===== config.mk =====
export PLATFORM = asap7
export DESIGN_NAME = ws2812_frame_ctrl_flat
export DESIGN_NICKNAME = d
export VERILOG_FILES = /design/src/rtl/timing_constants.sv /design/src/rtl/ws2812_frame_ctrl_if.sv /design/src/rtl/pulse_timer.sv /design/src/rtl/ws2812_frame_ctrl.sv /design/src/flat_wrapper.sv
export SDC_FILE = /design/constraint.sdc
export NUM_CORES = 1
export LEC_CHECK = 0
export BUFFER_PORTS_ARGS = -buffer_cell BUFx2_ASAP7_75t_R
export CAP_MARGIN = 20
export CORE_MARGIN = 2.5
export CORE_UTILIZATION = 40
export CORNER = TC
export DETAILED_ROUTE_END_ITERATION = 10
export PLACE_DENSITY = 0.64
export RECOVER_POWER = 50
export SKIP_CTS_REPAIR_TIMING = 1
export SLEW_MARGIN = 0
export SYNTH_ARGS = -nofsm -noshare
export SYNTH_HDL_FRONTEND = slang
export SYNTH_SLANG_ARGS = --single-unit

===== constraint.sdc =====
# times in ps, capacitances in fF
create_clock -name i_clk -period 830 [get_ports i_clk]
set_clock_uncertainty 5 [all_clocks]
set_input_delay 83 -clock i_clk [delete_from_list [all_inputs] [get_ports i_clk]]
set_output_delay 83 -clock i_clk [all_outputs]
set_load 0.5 [all_outputs]

===== src/rtl/timing_constants.sv =====
// Timing constants and frame state encoding shared by the WS2812 frame controller,
// the reshaper and the encoder.
package timing_constants;

  localparam int unsigned RESET_CYCLES           = 2500;
  localparam int unsigned BIT1_THRESHOLD         = 32;
  // Shortest legal high time the encoder ever produces; anything shorter is noise.
  localparam int unsigned T0H_CYCLES_ENCODER_MIN = 8;

  typedef enum logic [2:0] {
    SYNC,
    IDLE,
    HIGH,
    LOW,
    PASS
  } frame_state_t;

endpackage


===== src/rtl/ws2812_frame_ctrl_if.sv =====
// Signals between the input synchronizer, the frame controller and the reshaper.
// master: the frame controller side; slave: the surrounding pixel node.
interface ws2812_frame_ctrl_if #(
  parameter int unsigned BITS_PER_PIXEL = 24
) ();

  logic                      i_signal_synced;
  logic                      o_passthru_en;
  logic [BITS_PER_PIXEL-1:0] o_pixel;
  logic                      o_pixel_valid;
  logic                      o_frame_err;

  modport master (
    input  i_signal_synced,
    output o_passthru_en,
    output o_pixel,
    output o_pixel_valid,
    output o_frame_err
  );

  modport slave (
    output i_signal_synced,
    input  o_passthru_en,
    input  o_pixel,
    input  o_pixel_valid,
    input  o_frame_err
  );

endinterface


===== src/rtl/pulse_timer.sv =====
// Level tracker for the synchronized WS2812 line: edge flags plus a saturating
// run-length counter of the current level.
module pulse_timer #(
  parameter int unsigned CNT_W = 12
) (
  input  logic             clk_i,
  input  logic             rst_i,
  input  logic             sig_i,
  output logic             level_o,
  output logic             rise_o,
  output logic             fall_o,
  output logic [CNT_W-1:0] cnt_o
);

  logic             level_q;
  logic [CNT_W-1:0] cnt_q, cnt_d;

  // cnt_q is the number of cycles level_q has been held, counting the edge cycle as 1.
  always_comb begin
    cnt_d = cnt_q;
    if (sig_i != level_q) begin
      cnt_d = CNT_W'(1);
    end else if (cnt_q != {CNT_W{1'b1}}) begin
      cnt_d = cnt_q + CNT_W'(1);
    end
  end

  always_ff @(posedge clk_i) begin
    if (rst_i) begin
      level_q <= 1'b0;
      cnt_q   <= '0;
    end else begin
      level_q <= sig_i;
      cnt_q   <= cnt_d;
    end
  end

  assign level_o = level_q;
  assign rise_o  = sig_i & ~level_q;
  assign fall_o  = ~sig_i & level_q;
  assign cnt_o   = cnt_q;

endmodule


===== src/rtl/ws2812_frame_ctrl.sv =====
// WS2812 frame controller: captures this node's pixel, then enables passthrough until latch.
// Optional high-glitch rejection is enabled by defining WS2812_FRAME_CTRL_GLITCH_FILTER_EN.
module ws2812_frame_ctrl #(
  parameter int unsigned BITS_PER_PIXEL = 24,
  parameter int unsigned BIT1_THRESHOLD = timing_constants::BIT1_THRESHOLD,
  parameter int unsigned RESET_CYCLES   = timing_constants::RESET_CYCLES,
  parameter int unsigned CNT_W          = 12
) (
  input logic                 i_clk,
  input logic                 i_reset,
  ws2812_frame_ctrl_if.master ctrl
);

  import timing_constants::frame_state_t;
  import timing_constants::SYNC;
  import timing_constants::IDLE;
  import timing_constants::HIGH;
  import timing_constants::LOW;
  import timing_constants::PASS;
`ifdef WS2812_FRAME_CTRL_GLITCH_FILTER_EN
  import timing_constants::T0H_CYCLES_ENCODER_MIN;
  localparam logic [CNT_W-1:0] GlitchCnt = CNT_W'(T0H_CYCLES_ENCODER_MIN);
`endif

  localparam int unsigned      BCW      = $clog2(BITS_PER_PIXEL + 1);
  localparam logic [CNT_W-1:0] LatchCnt = CNT_W'(RESET_CYCLES);
  localparam logic [CNT_W-1:0] Bit1Cnt  = CNT_W'(BIT1_THRESHOLD);
  localparam logic [BCW-1:0]   LastBit  = BCW'(BITS_PER_PIXEL - 1);

  logic             level, rise, fall;
  logic [CNT_W-1:0] cnt;

  pulse_timer #(
    .CNT_W (CNT_W)
  ) u_pulse_timer (
    .clk_i   (i_clk),
    .rst_i   (i_reset),
    .sig_i   (ctrl.i_signal_synced),
    .level_o (level),
    .rise_o  (rise),
    .fall_o  (fall),
    .cnt_o   (cnt)
  );

  frame_state_t              state_q, state_d;
  logic [BCW-1:0]            bit_cnt_q, bit_cnt_d;
  logic [BITS_PER_PIXEL-1:0] shift_q, shift_d;
  logic [BITS_PER_PIXEL-1:0] pixel_q, pixel_d;
  logic                      passthru_q, passthru_d;
  logic                      valid_q, valid_d;
  logic                      err_q, err_d;
  logic                      latch, bit_val, glitch;

  // A rising edge in the latch cycle leaves level low but sets rise, so it wins.
  assign latch   = ~level & ~rise & (cnt == LatchCnt);
  assign bit_val = (cnt >= Bit1Cnt);
`ifdef WS2812_FRAME_CTRL_GLITCH_FILTER_EN
  assign glitch  = (cnt < GlitchCnt);
`else
  assign glitch  = 1'b0;
`endif

  always_comb begin
    state_d   = state_q;
    bit_cnt_d = bit_cnt_q;
    shift_d   = shift_q;
    pixel_d   = pixel_q;
    valid_d   = 1'b0;
    err_d     = 1'b0;
    unique case (state_q)
      SYNC: begin
        if (latch) state_d = IDLE;
      end
      IDLE: begin
        bit_cnt_d = '0;
        shift_d   = '0;
        if (rise) state_d = HIGH;
      end
      HIGH: begin
        if (fall) begin
          if (glitch) begin
            state_d = (bit_cnt_q == '0) ? IDLE : LOW;
          end else begin
            shift_d   = {shift_q[BITS_PER_PIXEL-2:0], bit_val};
            bit_cnt_d = bit_cnt_q + BCW'(1);
            state_d   = (bit_cnt_q == LastBit) ? PASS : LOW;
          end
        end
      end
      LOW: begin
        if (rise) begin
          state_d = HIGH;
        end else if (latch) begin
          err_d     = 1'b1;
          bit_cnt_d = '0;
          shift_d   = '0;
          state_d   = IDLE;
        end
      end
      PASS: begin
        // Edges here belong to downstream pixels; only the latch matters.
        if (latch) begin
          pixel_d = shift_q;
          valid_d = 1'b1;
          state_d = IDLE;
        end
      end
      default: state_d = SYNC;
    endcase
    passthru_d = (state_d == PASS);
  end

  always_ff @(posedge i_clk) begin
    if (i_reset) begin
      state_q    <= SYNC;
      bit_cnt_q  <= '0;
      shift_q    <= '0;
      pixel_q    <= '0;
      passthru_q <= 1'b0;
      valid_q    <= 1'b0;
      err_q      <= 1'b0;
    end else begin
      state_q    <= state_d;
      bit_cnt_q  <= bit_cnt_d;
      shift_q    <= shift_d;
      pixel_q    <= pixel_d;
      passthru_q <= passthru_d;
      valid_q    <= valid_d;
      err_q      <= err_d;
    end
  end

  assign ctrl.o_passthru_en = passthru_q;
  assign ctrl.o_pixel       = pixel_q;
  assign ctrl.o_pixel_valid = valid_q;
  assign ctrl.o_frame_err   = err_q;

endmodule


===== src/flat_wrapper.sv =====
// flat-port wrapper written by rule: the top's interface ports become plain ports
module ws2812_frame_ctrl_flat import timing_constants::frame_state_t; import timing_constants::SYNC; import timing_constants::IDLE; import timing_constants::HIGH; import timing_constants::LOW; import timing_constants::PASS;
#(
  parameter int unsigned BITS_PER_PIXEL = 24,
  parameter int unsigned BIT1_THRESHOLD = timing_constants::BIT1_THRESHOLD,
  parameter int unsigned RESET_CYCLES   = timing_constants::RESET_CYCLES,
  parameter int unsigned CNT_W          = 12
)
  (i_clk, i_reset, ctrl_i_signal_synced, ctrl_o_passthru_en, ctrl_o_pixel, ctrl_o_pixel_valid, ctrl_o_frame_err);
  ws2812_frame_ctrl_if #(.BITS_PER_PIXEL(BITS_PER_PIXEL)) ctrl_i ();
  input logic i_clk;
  input logic i_reset;
  input wire logic [$bits(ctrl_i.i_signal_synced)-1:0] ctrl_i_signal_synced;
  output wire logic [$bits(ctrl_i.o_passthru_en)-1:0] ctrl_o_passthru_en;
  output wire logic [$bits(ctrl_i.o_pixel)-1:0] ctrl_o_pixel;
  output wire logic [$bits(ctrl_i.o_pixel_valid)-1:0] ctrl_o_pixel_valid;
  output wire logic [$bits(ctrl_i.o_frame_err)-1:0] ctrl_o_frame_err;
  assign ctrl_i.i_signal_synced = ctrl_i_signal_synced;
  assign ctrl_o_passthru_en = ctrl_i.o_passthru_en;
  assign ctrl_o_pixel = ctrl_i.o_pixel;
  assign ctrl_o_pixel_valid = ctrl_i.o_pixel_valid;
  assign ctrl_o_frame_err = ctrl_i.o_frame_err;
  ws2812_frame_ctrl #(.BITS_PER_PIXEL(BITS_PER_PIXEL), .BIT1_THRESHOLD(BIT1_THRESHOLD), .RESET_CYCLES(RESET_CYCLES), .CNT_W(CNT_W)) u_core (.i_clk(i_clk), .i_reset(i_reset), .ctrl(ctrl_i));
endmodule

==> metrics.txt, run 1 <==
total half-perimeter wirelength after legalization and detailed placement=around 510 µm; hold_sp=ctrl_i_signal_synced; endpoint class of the critical path=flip-flop; arrival time at the worst endpoint=422 ps; most used routing layer=M2; Fmax achieved=roughly 2700 MHz; number of buffers added by the clock tree synthesis step=9; GRT Overall Usage=3.78%; flops & latches, synth=approximately 70; Slowest-stage cell, CP=AND5x2_ASAP7_75t_R; M4 global-route usage=about 2.0%; most frequent cells in the layout=DFFHQNx1_ASAP7_75t_R (71), INVx1_ASAP7_75t_R (46), OA211x2_ASAP7_75t_R (32); kind of critical path=flip-flop to flip-flop; standard cell area after detailed placement=between 40 and 50 µm²; Max-cap violations=0; area of the mapped netlist=47.6 µm²; number of placement rows=39; average wire per cell in the routed design=approximately 1.7 µm; cell taking the most area after synthesis=DFFHQNx1_ASAP7_75t_R; maximum number of pins on one net before global-route repair=50; Synthesis Warnings=1; core box area=around 110 µm²; Clock Latency Late Sink=~64 ps; Critical Path Fanout Max=49; most common cell after layout, fill and taps aside=DFFHQNx1_ASAP7_75t_R; status=completed; total negative slack for setup checks=0 ps; post-route non-filler standard cell count=between 400 and 500; cell count after synthesis=about 360; Die Span Y=between 15 and 20 µm; mean instance size in the synthesized netlist=roughly 0.13 µm²; starting density of the core=41.7%; Final Hold Viols=0; Distinct cells, synth=30; Die Span X=around 16 µm; Clk pin slew, worst setup/hold paths=~23 ps; Pre-antenna DRT Iters=4; DRC violation count after routing=0; Tmin final=around 380 ps; Worst R2R Start=u_core.u_pulse_timer.cnt_o[5]; fraction of layout instances using a drive strength above 1=33.9%; final instance area=51.6 µm²; Net count, final=approximately 380; global-route wire length before repair=about 1200 µm; sequential-to-total area share from yosys stat=a little over two fifths; cell count after placement=between 400 and 500; Setup violations, final=0; Root Driver=BUFx4_ASAP7_75t_R; total number of clock tree sinks=71; Worst path max stage delay=120 ps; share of Yosys cell area claimed by the top area cell type=43.5%; clock tree from TritonCTS=built; M3 track demand over resource=between 6 and 7%; ANT nets after route=0; total wire length after detailed routing=around 760 µm; Top-Level Pins=30; type of the tightest min-delay check=primary input to flip-flop; number of violations reported at the end of detailed-routing iteration 0=66; number of max-slew violations in the final report=0; antenna diode count=0; total power density per cell area=3710 nW/µm²; vias per cell=around 6.3; VDD IR-drop max=1.93 mV; origin of the worst setup path=u_core.u_pulse_timer.cnt_o[5]; layout-stage area growth over the synthesis result=8.45%; Area contributors post-synth=DFFHQNx1_ASAP7_75t_R (43%), OA211x2_ASAP7_75t_R (7.8%), AOI21x1_ASAP7_75t_R (6.1%); worst rel slew slack=between 30% and 40%; weighted congestion at the end of routability-driven global placement=0.515; maximum count of clock buffers along a single path=2; grt ovf=0; detailed-route via count=~2900; via count of the first global-routing pass=approximately 2700; slew at the pin closest to its max-slew limit=212 ps; Worst Path Required=875 ps; cells along the critical path=AND3x1, AND5x1, AND5x2, OA211x2; Final period util=between 40% and 50%; nets in the synthesized netlist=around 360; number of port buffers=29; H-tree depth=3; Leakage Power=between 50 and 60 nW; die area=~250 µm²; critical path startpoint category=flip-flop; unrepaired setup endpoints after global routing=false; grt M2 use=approximately 8%
==> cells in the mapped netlist <==
library cell / count
AOI211x1_ASAP7_75t_R: 1
AO221x1_ASAP7_75t_R: 1
AND4x1_ASAP7_75t_R: 3
OA211x2_ASAP7_75t_R: 32
XNOR2x1_ASAP7_75t_R: 5
AND3x1_ASAP7_75t_R: 7
XNOR2x2_ASAP7_75t_R: 2
AO32x1_ASAP7_75t_R: 3
DFFHQNx1_ASAP7_75t_R: 71
AND5x1_ASAP7_75t_R: 1
NAND2x1_ASAP7_75t_R: 30
OAI22x1_ASAP7_75t_R: 1
NOR2x1_ASAP7_75t_R: 8
OA21x2_ASAP7_75t_R: 7
OR3x1_ASAP7_75t_R: 30
OAI21x1_ASAP7_75t_R: 5
BUFx2_ASAP7_75t_R: 19
NOR3x1_ASAP7_75t_R: 2
AND5x2_ASAP7_75t_R: 2
BUFx3_ASAP7_75t_R: 2
BUFx12f_ASAP7_75t_R: 1
BUFx6f_ASAP7_75t_R: 4
AND2x2_ASAP7_75t_R: 10
OR5x1_ASAP7_75t_R: 2
AND2x4_ASAP7_75t_R: 1
OR2x2_ASAP7_75t_R: 30
OR4x1_ASAP7_75t_R: 4
INVx1_ASAP7_75t_R: 46
AO21x1_ASAP7_75t_R: 4
AOI21x1_ASAP7_75t_R: 25
==> power breakdown <==
part | switching (W) | internal (W) | leakage, nW
logic | 0.00000276 | 0.000000985 | 32.5
registers | 0.000000656 | 0.000101 | 15.5
clock network | 0.0000372 | 0.0000488 | 2.98
total | 0.0000406 | 0.000151 | 51.1
==> final timing paths <==
path         slack (ps)  cells past startpoint                      endpoint
max reg2reg         453                      4       u_core.ctrl.o_pixel[19]
max                 453                      4       u_core.ctrl.o_pixel[19]
min reg2reg          65                      2            u_core.shift_q[23]
min                  46                      2  u_core.u_pulse_timer.level_o
==> cell type report <==
cell class,instances,area (µm²)
clock buffer,14,2.04
clock inverter,2,0.175
fill,582,62.7
inverter,46,2.01
multi-input combinational,216,22.3
sequential,71,20.7
tap,78,2.27
timing repair buffer,29,2.11
==> worst max-delay path, delay by kind of cell, from the launching register on <==
family           cells  cell delay, ps
AND/OR/NAND/NOR      3             209
flip-flops           1              76
AO/OA/AOI/OAI        1              55
==> metrics by stage <==
stage | worst slack (ps) | hold WS, ps | utilization [%] | total power (W)
floorplan | 517 | 60.9 | - | 0.000110
finish | 453 | 46.3 | 45.2 | 0.000191
CTS | 461 | 44.2 | 45.3 | 0.000193
detailed placement | 409 | 65.7 | 43.4 | 0.000110
global route | 436 | 41.8 | 45.2 | 0.000197
global placement | 411 | 66.0 | 43.4 | 0.000110
==> metal layers <==
| layer | routed length, µm | part of all wire, % |
|---|---|---|
| M5 | 32 | 4.2 |
| M7 | 0 | 0 |
| M3 | 345 | 45 |
| M4 | 54 | 7.1 |
| M2 | 332 | 43 |
| M6 | 0 | 0 |
==> cell families after synthesis <==
kind of cell | synth area share [%]
AOI/OAI and AO/OA | 19.1
xor gates and xnor gates | 2.51
buffers and inverters | 9.28
DFF | 43.5
and+or+nand+nor | 25.6
==> state kept, by name, indices dropped and copies added, names as in the netlist <==
| name | flops |
|---|---|
| u_core.ctrl.o_pixel_valid | 1 |
| u_core.state_q | 2 |
| u_core.bit_cnt_q | 5 |
| u_core.ctrl.o_passthru_en | 1 |
| u_core.u_pulse_timer.level_o | 1 |
| u_core.ctrl.o_frame_err | 1 |
| u_core.u_pulse_timer.cnt_o | 12 |
| u_core.shift_q | 24 |
| u_core.ctrl.o_pixel | 24 |
Note: power is estimated with default switching activity, not from simulation.
==> run 2, diff against run 1 <==
- PLACE_DENSITY: 0.64 -> 0.66
- clock period: 830 -> 320 ps (I/O delays scaled with it)
==> run 2 against run 1 <==
Compared with the run above: flip-flop and latch count unchanged; sequential share of layout area down 1.3 points; via count up 2.9%; combinational power rose to 3.0 times the previous value; critical path type unchanged; largest cell class unchanged; highest routed layer unchanged.
==> metrics.txt, run 2 (synthesis results as in run 1) <==
H-tree depth=3 (unchanged); unrepaired setup endpoints after global routing=false (unchanged); Pre-antenna DRT Iters=3 (was 4); Clk pin slew, worst setup/hold paths=24 ps (was 23 ps); clock tree from TritonCTS=built (unchanged); global-route wire length before repair=1300 µm (was 1240 µm); Worst Path Required=372 ps (was 875 ps); Worst path max stage delay=65 ps (was 120 ps); Switch Pwr=0.000107 W (was 0.0000406 W); Critical Path Fanout Max=49 (unchanged); number of max-slew violations in the final report=0 (unchanged); core box area=114 µm² (unchanged); average wire per cell in the routed design=1.64 µm (was 1.68 µm); cell count after placement=453 (was 440); internal power=0.000400 W (was 0.000151 W); GRT Overall Usage=3.92% (was 3.78%); Tmin final=311 ps (was 377 ps); slew at the pin closest to its max-slew limit=129 ps (was 212 ps); arrival time at the worst endpoint=364 ps (was 422 ps); most frequent cells in the layout=DFFHQNx1_ASAP7_75t_R (71), INVx1_ASAP7_75t_R (46), BUFx2_ASAP7_75t_R (33), OA211x2_ASAP7_75t_R (32) (was DFFHQNx1_ASAP7_75t_R (71), INVx1_ASAP7_75t_R (46), OA211x2_ASAP7_75t_R (32)); endpoint class of the critical path=flip-flop (unchanged); maximum number of pins on one net before global-route repair=50 (unchanged); cell count of the worst reg-to-reg path=6 (was 4); die area=253 µm² (unchanged); Max-cap violations=0 (unchanged); vias per cell=6.28 (was 6.29); Worst Slack Setup Final=8.93 ps (was 453 ps); total half-perimeter wirelength after legalization and detailed placement=540 µm (was 505 µm); sequential cell fraction of total power=51.9% (was 53.1%); number of violations reported at the end of detailed-routing iteration 0=127 (was 66); Fmax achieved=3210 MHz (was 2650 MHz); grt ovf=0 (unchanged); VDD IR-drop max=4.55 mV (was 1.93 mV); Slowest-stage cell, CP=DFFHQNx1_ASAP7_75t_R (was AND5x2_ASAP7_75t_R); internal reg-to-reg setup slack=9 ps (was 453 ps); via count of the first global-routing pass=2740 (was 2711); Final Hold Viols=0 (unchanged); number of placement rows=39 (unchanged); DRC violation count after routing=0 (unchanged); proportion of total power due to net switching=21.0% (was 21.2%); total power density per cell area=9500 nW/µm² (was 3710 nW/µm²); combinational group share of total power=2.3% (was 2.0%); sum of routed wire segments on M2=326 µm (was 332 µm); worst hold slack=13.8 ps (was 46.3 ps); worst rel slew slack=59.8% (was 33.9%); Final period util=97.2% (was 45.4%); number of buffers added by the clock tree synthesis step=9 (unchanged); Die Span X=15.9 µm (unchanged); Die Span Y=15.9 µm (unchanged); type of the tightest min-delay check=primary input to flip-flop (unchanged); M3 Routed Length=367 µm (was 345 µm); weighted congestion at the end of routability-driven global placement=0.520 (was 0.515); Clock Latency Late Sink=63 ps (was 64 ps); most common cell after layout, fill and taps aside=DFFHQNx1_ASAP7_75t_R (unchanged); M4 layer wire length in the routed design=63 µm (was 54 µm); ANT nets after route=0 (unchanged); antenna diode count=0 (unchanged); hold path cells=3 (was 2); total stage count of the critical path=6 (was 4); total number of clock tree sinks=71 (unchanged); status=completed (unchanged); CP bufs+invs=1 (was 0); part of the total power dissipated in the clock network=45.8% (was 44.9%); most prevalent standard cell on the critical path=AND5x2_ASAP7_75t_R; number of port buffers=29 (unchanged); cells along the critical path=AND3x1, AND5x2, AND5x2, BUFx10, NAND2x1, OA211x2 (was AND3x1, AND5x1, AND5x2, OA211x2); starting density of the core=41.7% (unchanged); Leakage Power=54.5 nW (was 51.1 nW); Root Driver=BUFx4_ASAP7_75t_R (unchanged); Net count, final=390 (was 376); # fillers=573 (was 582); detailed-route via count=2951 (was 2867); total negative slack for setup checks=0 ps (unchanged); critical path startpoint category=flip-flop (unchanged); layout-stage area growth over the synthesis result=12.0% (was 8.45%); kind of critical path=flip-flop to flip-flop (unchanged); delay-heaviest family, CP=simple AND/OR/NAND/NOR gates (unchanged); fraction of layout instances using a drive strength above 1=36.5% (was 33.9%); post-route non-filler standard cell count=470 (was 456); post-placement worst setup slack=24.8 ps (was 409 ps); total wire length after detailed routing=773 µm (was 764 µm); Top-Level Pins=30 (unchanged); maximum count of clock buffers along a single path=2 (unchanged); Setup violations, final=0 (unchanged)
==> run 2: cell count changes in the layout (fill, tap and decap cells not counted), sizes merged <==
cell,before,now
BUF,43,57
==> run 2: cell type report <==
type	instances	area, µm²	area share, %
multi-input cells	216	22.5	42.2
flip-flops and latches	71	20.7	38.8
repair buffers	43	3.54	6.64
well taps	78	2.27	4.26
clock buffers	14	2.14	4.02
inverters	46	2.01	3.77
clock inverters	2	0.175	0.328
==> run 2: worst paths after layout <==
| path | startpoint | endpoint |
|---|---|---|
| min | ctrl_i_signal_synced | u_core.u_pulse_timer.level_o |
| max reg2reg | u_core.u_pulse_timer.cnt_o[9] | u_core.ctrl.o_pixel[3] |
| max | u_core.u_pulse_timer.cnt_o[9] | u_core.ctrl.o_pixel[3] |
| min reg2reg | u_core.shift_q[23] | u_core.shift_q[23] |
==> run 2: worst reg2reg max path, stage by stage (launching register included) <==
cell and delay (ps):
DFFHQNx1_ASAP7_75t_R 65, AND3x1_ASAP7_75t_R 35, AND5x2_ASAP7_75t_R 48, AND5x2_ASAP7_75t_R 43
BUFx10_ASAP7_75t_R 30, NAND2x1_ASAP7_75t_R 40, OA211x2_ASAP7_75t_R 38
==> run 2: per-stage QoR <==
step                      utilization, %  total power [W]  instance area (µm²)
after CTS                           46.6         0.000509                 53.3
after detailed placement            44.6         0.000286                 51.0
after global routing                46.7         0.000519                 53.3
final                               46.7         0.000507                 53.3
after floorplan                        -         0.000285                 47.6
after global placement              44.6         0.000286                 51.0
==> run 2: layer usage <==
metal  vias up  part of all wire [%]  GRT usage [%]
M1        1247                     -              -
M2        1583                    42           8.69
M3          97                    47           7.34
M4          24                   8.2           2.00
M5           0                   2.1           1.10
M6           0                     0              0
M7           -                     0              0
==> run 2: power groups by stage <==
stage               Sequential [W]  Clock [W]  Combinational (W)
finish                    0.000263   0.000232          0.0000114
global route              0.000263   0.000243          0.0000122
CTS                       0.000263   0.000235          0.0000113
detailed placement        0.000274          0          0.0000113
global placement          0.000274          0          0.0000112
floorplan                 0.000274          0          0.0000112
==> run 3, diff against run 2 <==
- PLACE_DENSITY: 0.66 -> 0.64
- clock period: 320 -> 330 ps (I/O delays scaled with it)
==> run 3 against run 2 <==
Compared with the run above: flip-flop and latch count stayed put; utilization decreased by 0.076 points; total power down 4.4%; via count grew 1.1%; design area shrank 0.16%; fmax rose by 2.1%; combinational power about the same; global-route usage is essentially flat; sequential share of layout area grew 0.064 points; critical path type unchanged; highest routed layer unchanged.
==> metrics.txt, run 3 (synthesis results as in run 1) <==
detailed-route via count=2984 (was 2951); slew at the pin closest to its max-slew limit=114 ps (was 129 ps); total number of clock tree sinks=71 (unchanged); via count of the first global-routing pass=2806 (was 2740); arrival time at the worst endpoint=358 ps (was 364 ps); Root Driver=BUFx4_ASAP7_75t_R (unchanged); die area=253 µm² (unchanged); DRC violation count after routing=0 (unchanged); delay-heaviest family, CP=simple AND/OR/NAND/NOR gates (unchanged); ANT nets after route=0 (unchanged); GRT Overall Usage=3.88% (was 3.92%); core box area=114 µm² (unchanged); weighted congestion at the end of routability-driven global placement=0.513 (was 0.520); H-tree depth=3 (unchanged); cell count after placement=453 (unchanged); starting density of the core=41.7% (unchanged); Max-cap violations=0 (unchanged); layout-stage area growth over the synthesis result=11.9% (was 12.0%); endpoint class of the critical path=flip-flop (unchanged); internal reg-to-reg setup slack=25 ps (was 9 ps); global-route wire length before repair=1300 µm (about the same); number of port buffers=29 (unchanged); post-route non-filler standard cell count=470 (unchanged); number of buffers added by the clock tree synthesis step=9 (unchanged); Top-Level Pins=30 (unchanged); M4 layer wire length in the routed design=47 µm (was 63 µm); Pre-antenna DRT Iters=4 (was 3); number of placement rows=39 (unchanged); kind of critical path=flip-flop to flip-flop (unchanged); Die Span Y=15.9 µm (unchanged); standard cell area after detailed placement=50.9 µm² (was 51.0 µm²); worst hold slack=14.2 ps (was 13.8 ps); grt ovf=0 (unchanged); M3 Routed Length=387 µm (was 367 µm); average wire per cell in the routed design=1.67 µm (was 1.64 µm); top layer reached by signal wires=M5 (unchanged); Clock Latency Late Sink=63 ps (about the same); final instance area=53.2 µm² (was 53.3 µm²); antenna diode count=0 (unchanged); type of the tightest min-delay check=primary input to flip-flop (unchanged); Setup violations, final=0 (unchanged); sum of routed wire segments on M2=329 µm (was 326 µm); Fmax achieved=3280 MHz (was 3210 MHz); Clk pin slew, worst setup/hold paths=23 ps (was 24 ps); Final Hold Viols=0 (unchanged); VDD IR-drop max=4.01 mV (was 4.55 mV); most common cell after layout, fill and taps aside=DFFHQNx1_ASAP7_75t_R (unchanged); Critical Path Fanout Max=49 (unchanged); number of violations reported at the end of detailed-routing iteration 0=72 (was 127); Worst path max stage delay=75 ps (was 65 ps); number of max-slew violations in the final report=0 (unchanged); worst rel slew slack=64.4% (was 59.8%); Leakage Power=54.2 nW (was 54.5 nW); total negative slack for setup checks=0 ps (unchanged); maximum number of pins on one net before global-route repair=50 (unchanged); Slowest-stage cell, CP=DFFHQNx1_ASAP7_75t_R (unchanged); cells along the critical path=NOR3x1, AND5x1, AND5x2, BUFx10, NAND2x1, OA211x2 (was AND3x1, AND5x2, AND5x2, BUFx10, NAND2x1, OA211x2); Worst Path Required=384 ps (was 372 ps); fraction of layout instances using a drive strength above 1=36.5% (unchanged); vias per cell=6.35 (was 6.28); total wire length after detailed routing=783 µm (was 773 µm); total half-perimeter wirelength after legalization and detailed placement=557 µm (was 540 µm); unrepaired setup endpoints after global routing=false (unchanged); CP bufs+invs=1 (unchanged); status=completed (unchanged); critical path startpoint category=flip-flop (unchanged); Final period util=92.3% (was 97.2%); Total Power Consumption=0.000484 W (was 0.000507 W); total power density per cell area=9090 nW/µm² (was 9500 nW/µm²); clock tree from TritonCTS=built (unchanged); Tmin final=305 ps (was 311 ps); maximum count of clock buffers along a single path=2 (unchanged); most frequent cells in the layout=DFFHQNx1_ASAP7_75t_R (71), INVx1_ASAP7_75t_R (46), OA211x2_ASAP7_75t_R (32), BUFx2_ASAP7_75t_R (32) (was DFFHQNx1_ASAP7_75t_R (71), INVx1_ASAP7_75t_R (46), BUFx2_ASAP7_75t_R (33), OA211x2_ASAP7_75t_R (32)); Net count, final=391 (was 390); Die Span X=15.9 µm (unchanged)
[run 3: cell types whose count changed in the layout (fill, tap and decap cells not counted)]
cell,change
BUFx2_ASAP7_75t_R,-1
INVx6_ASAP7_75t_R,+1
BUFx10_ASAP7_75t_R,-1
BUFx4f_ASAP7_75t_R,+2
INVx5_ASAP7_75t_R,-1
BUFx6f_ASAP7_75t_R,-1
BUFx3_ASAP7_75t_R,+1
[run 3: final timing paths]
kind                                 startpoint                           end  depth (start not counted)
setup / recovery  u_core.u_pulse_timer.cnt_o[6]       u_core.ctrl.o_pixel[21]                          6
hold / removal             ctrl_i_signal_synced  u_core.u_pulse_timer.level_o                          3
setup reg to reg  u_core.u_pulse_timer.cnt_o[6]       u_core.ctrl.o_pixel[21]                          6
hold reg to reg              u_core.shift_q[23]            u_core.shift_q[23]                          2
[run 3: stage by stage]
| step | worst slack [ps] | utilization, % |
|---|---|---|
| 2_1_floorplan | 35.2 | - |
| 6_report | 25.4 | 46.6 |
| 5_1_grt | 19.5 | 46.6 |
| 4_1_cts | 27.9 | 46.5 |
| 3_5_place_dp | 23.5 | 44.5 |
| 3_3_place_gp | 25.8 | 44.5 |
[run 3: tightest hold or removal path: stages]
cell                delay, ps
BUFx2_ASAP7_75t_R          15
BUFx2_ASAP7_75t_R          25
AND2x2_ASAP7_75t_R         24
[run 3: layer usage]
layer / GRT usage, % / vias to the layer above
M5: 1.23 / 0
M2: 8.51 / 1616
M4: 1.70 / 30
M1: - / 1246
M3: 7.47 / 92
M7: 0 / -
M6: 0 / 0
[run 3: area by class of cell]
type,instances,area (µm²)
clock buffer,13,2.03
sequential,71,20.7
fill,588,61.0
multi-input combinational,216,22.5
inverter,46,2.01
clock inverter,2,0.190
tap,78,2.27
timing repair buffer,44,3.56
[run 3: report_power, final]
group | switching (W) | internal (W)
clock network | 0.0000942 | 0.000123
registers | 0.00000130 | 0.000254
logic | 0.00000788 | 0.00000357
total | 0.000103 | 0.000381
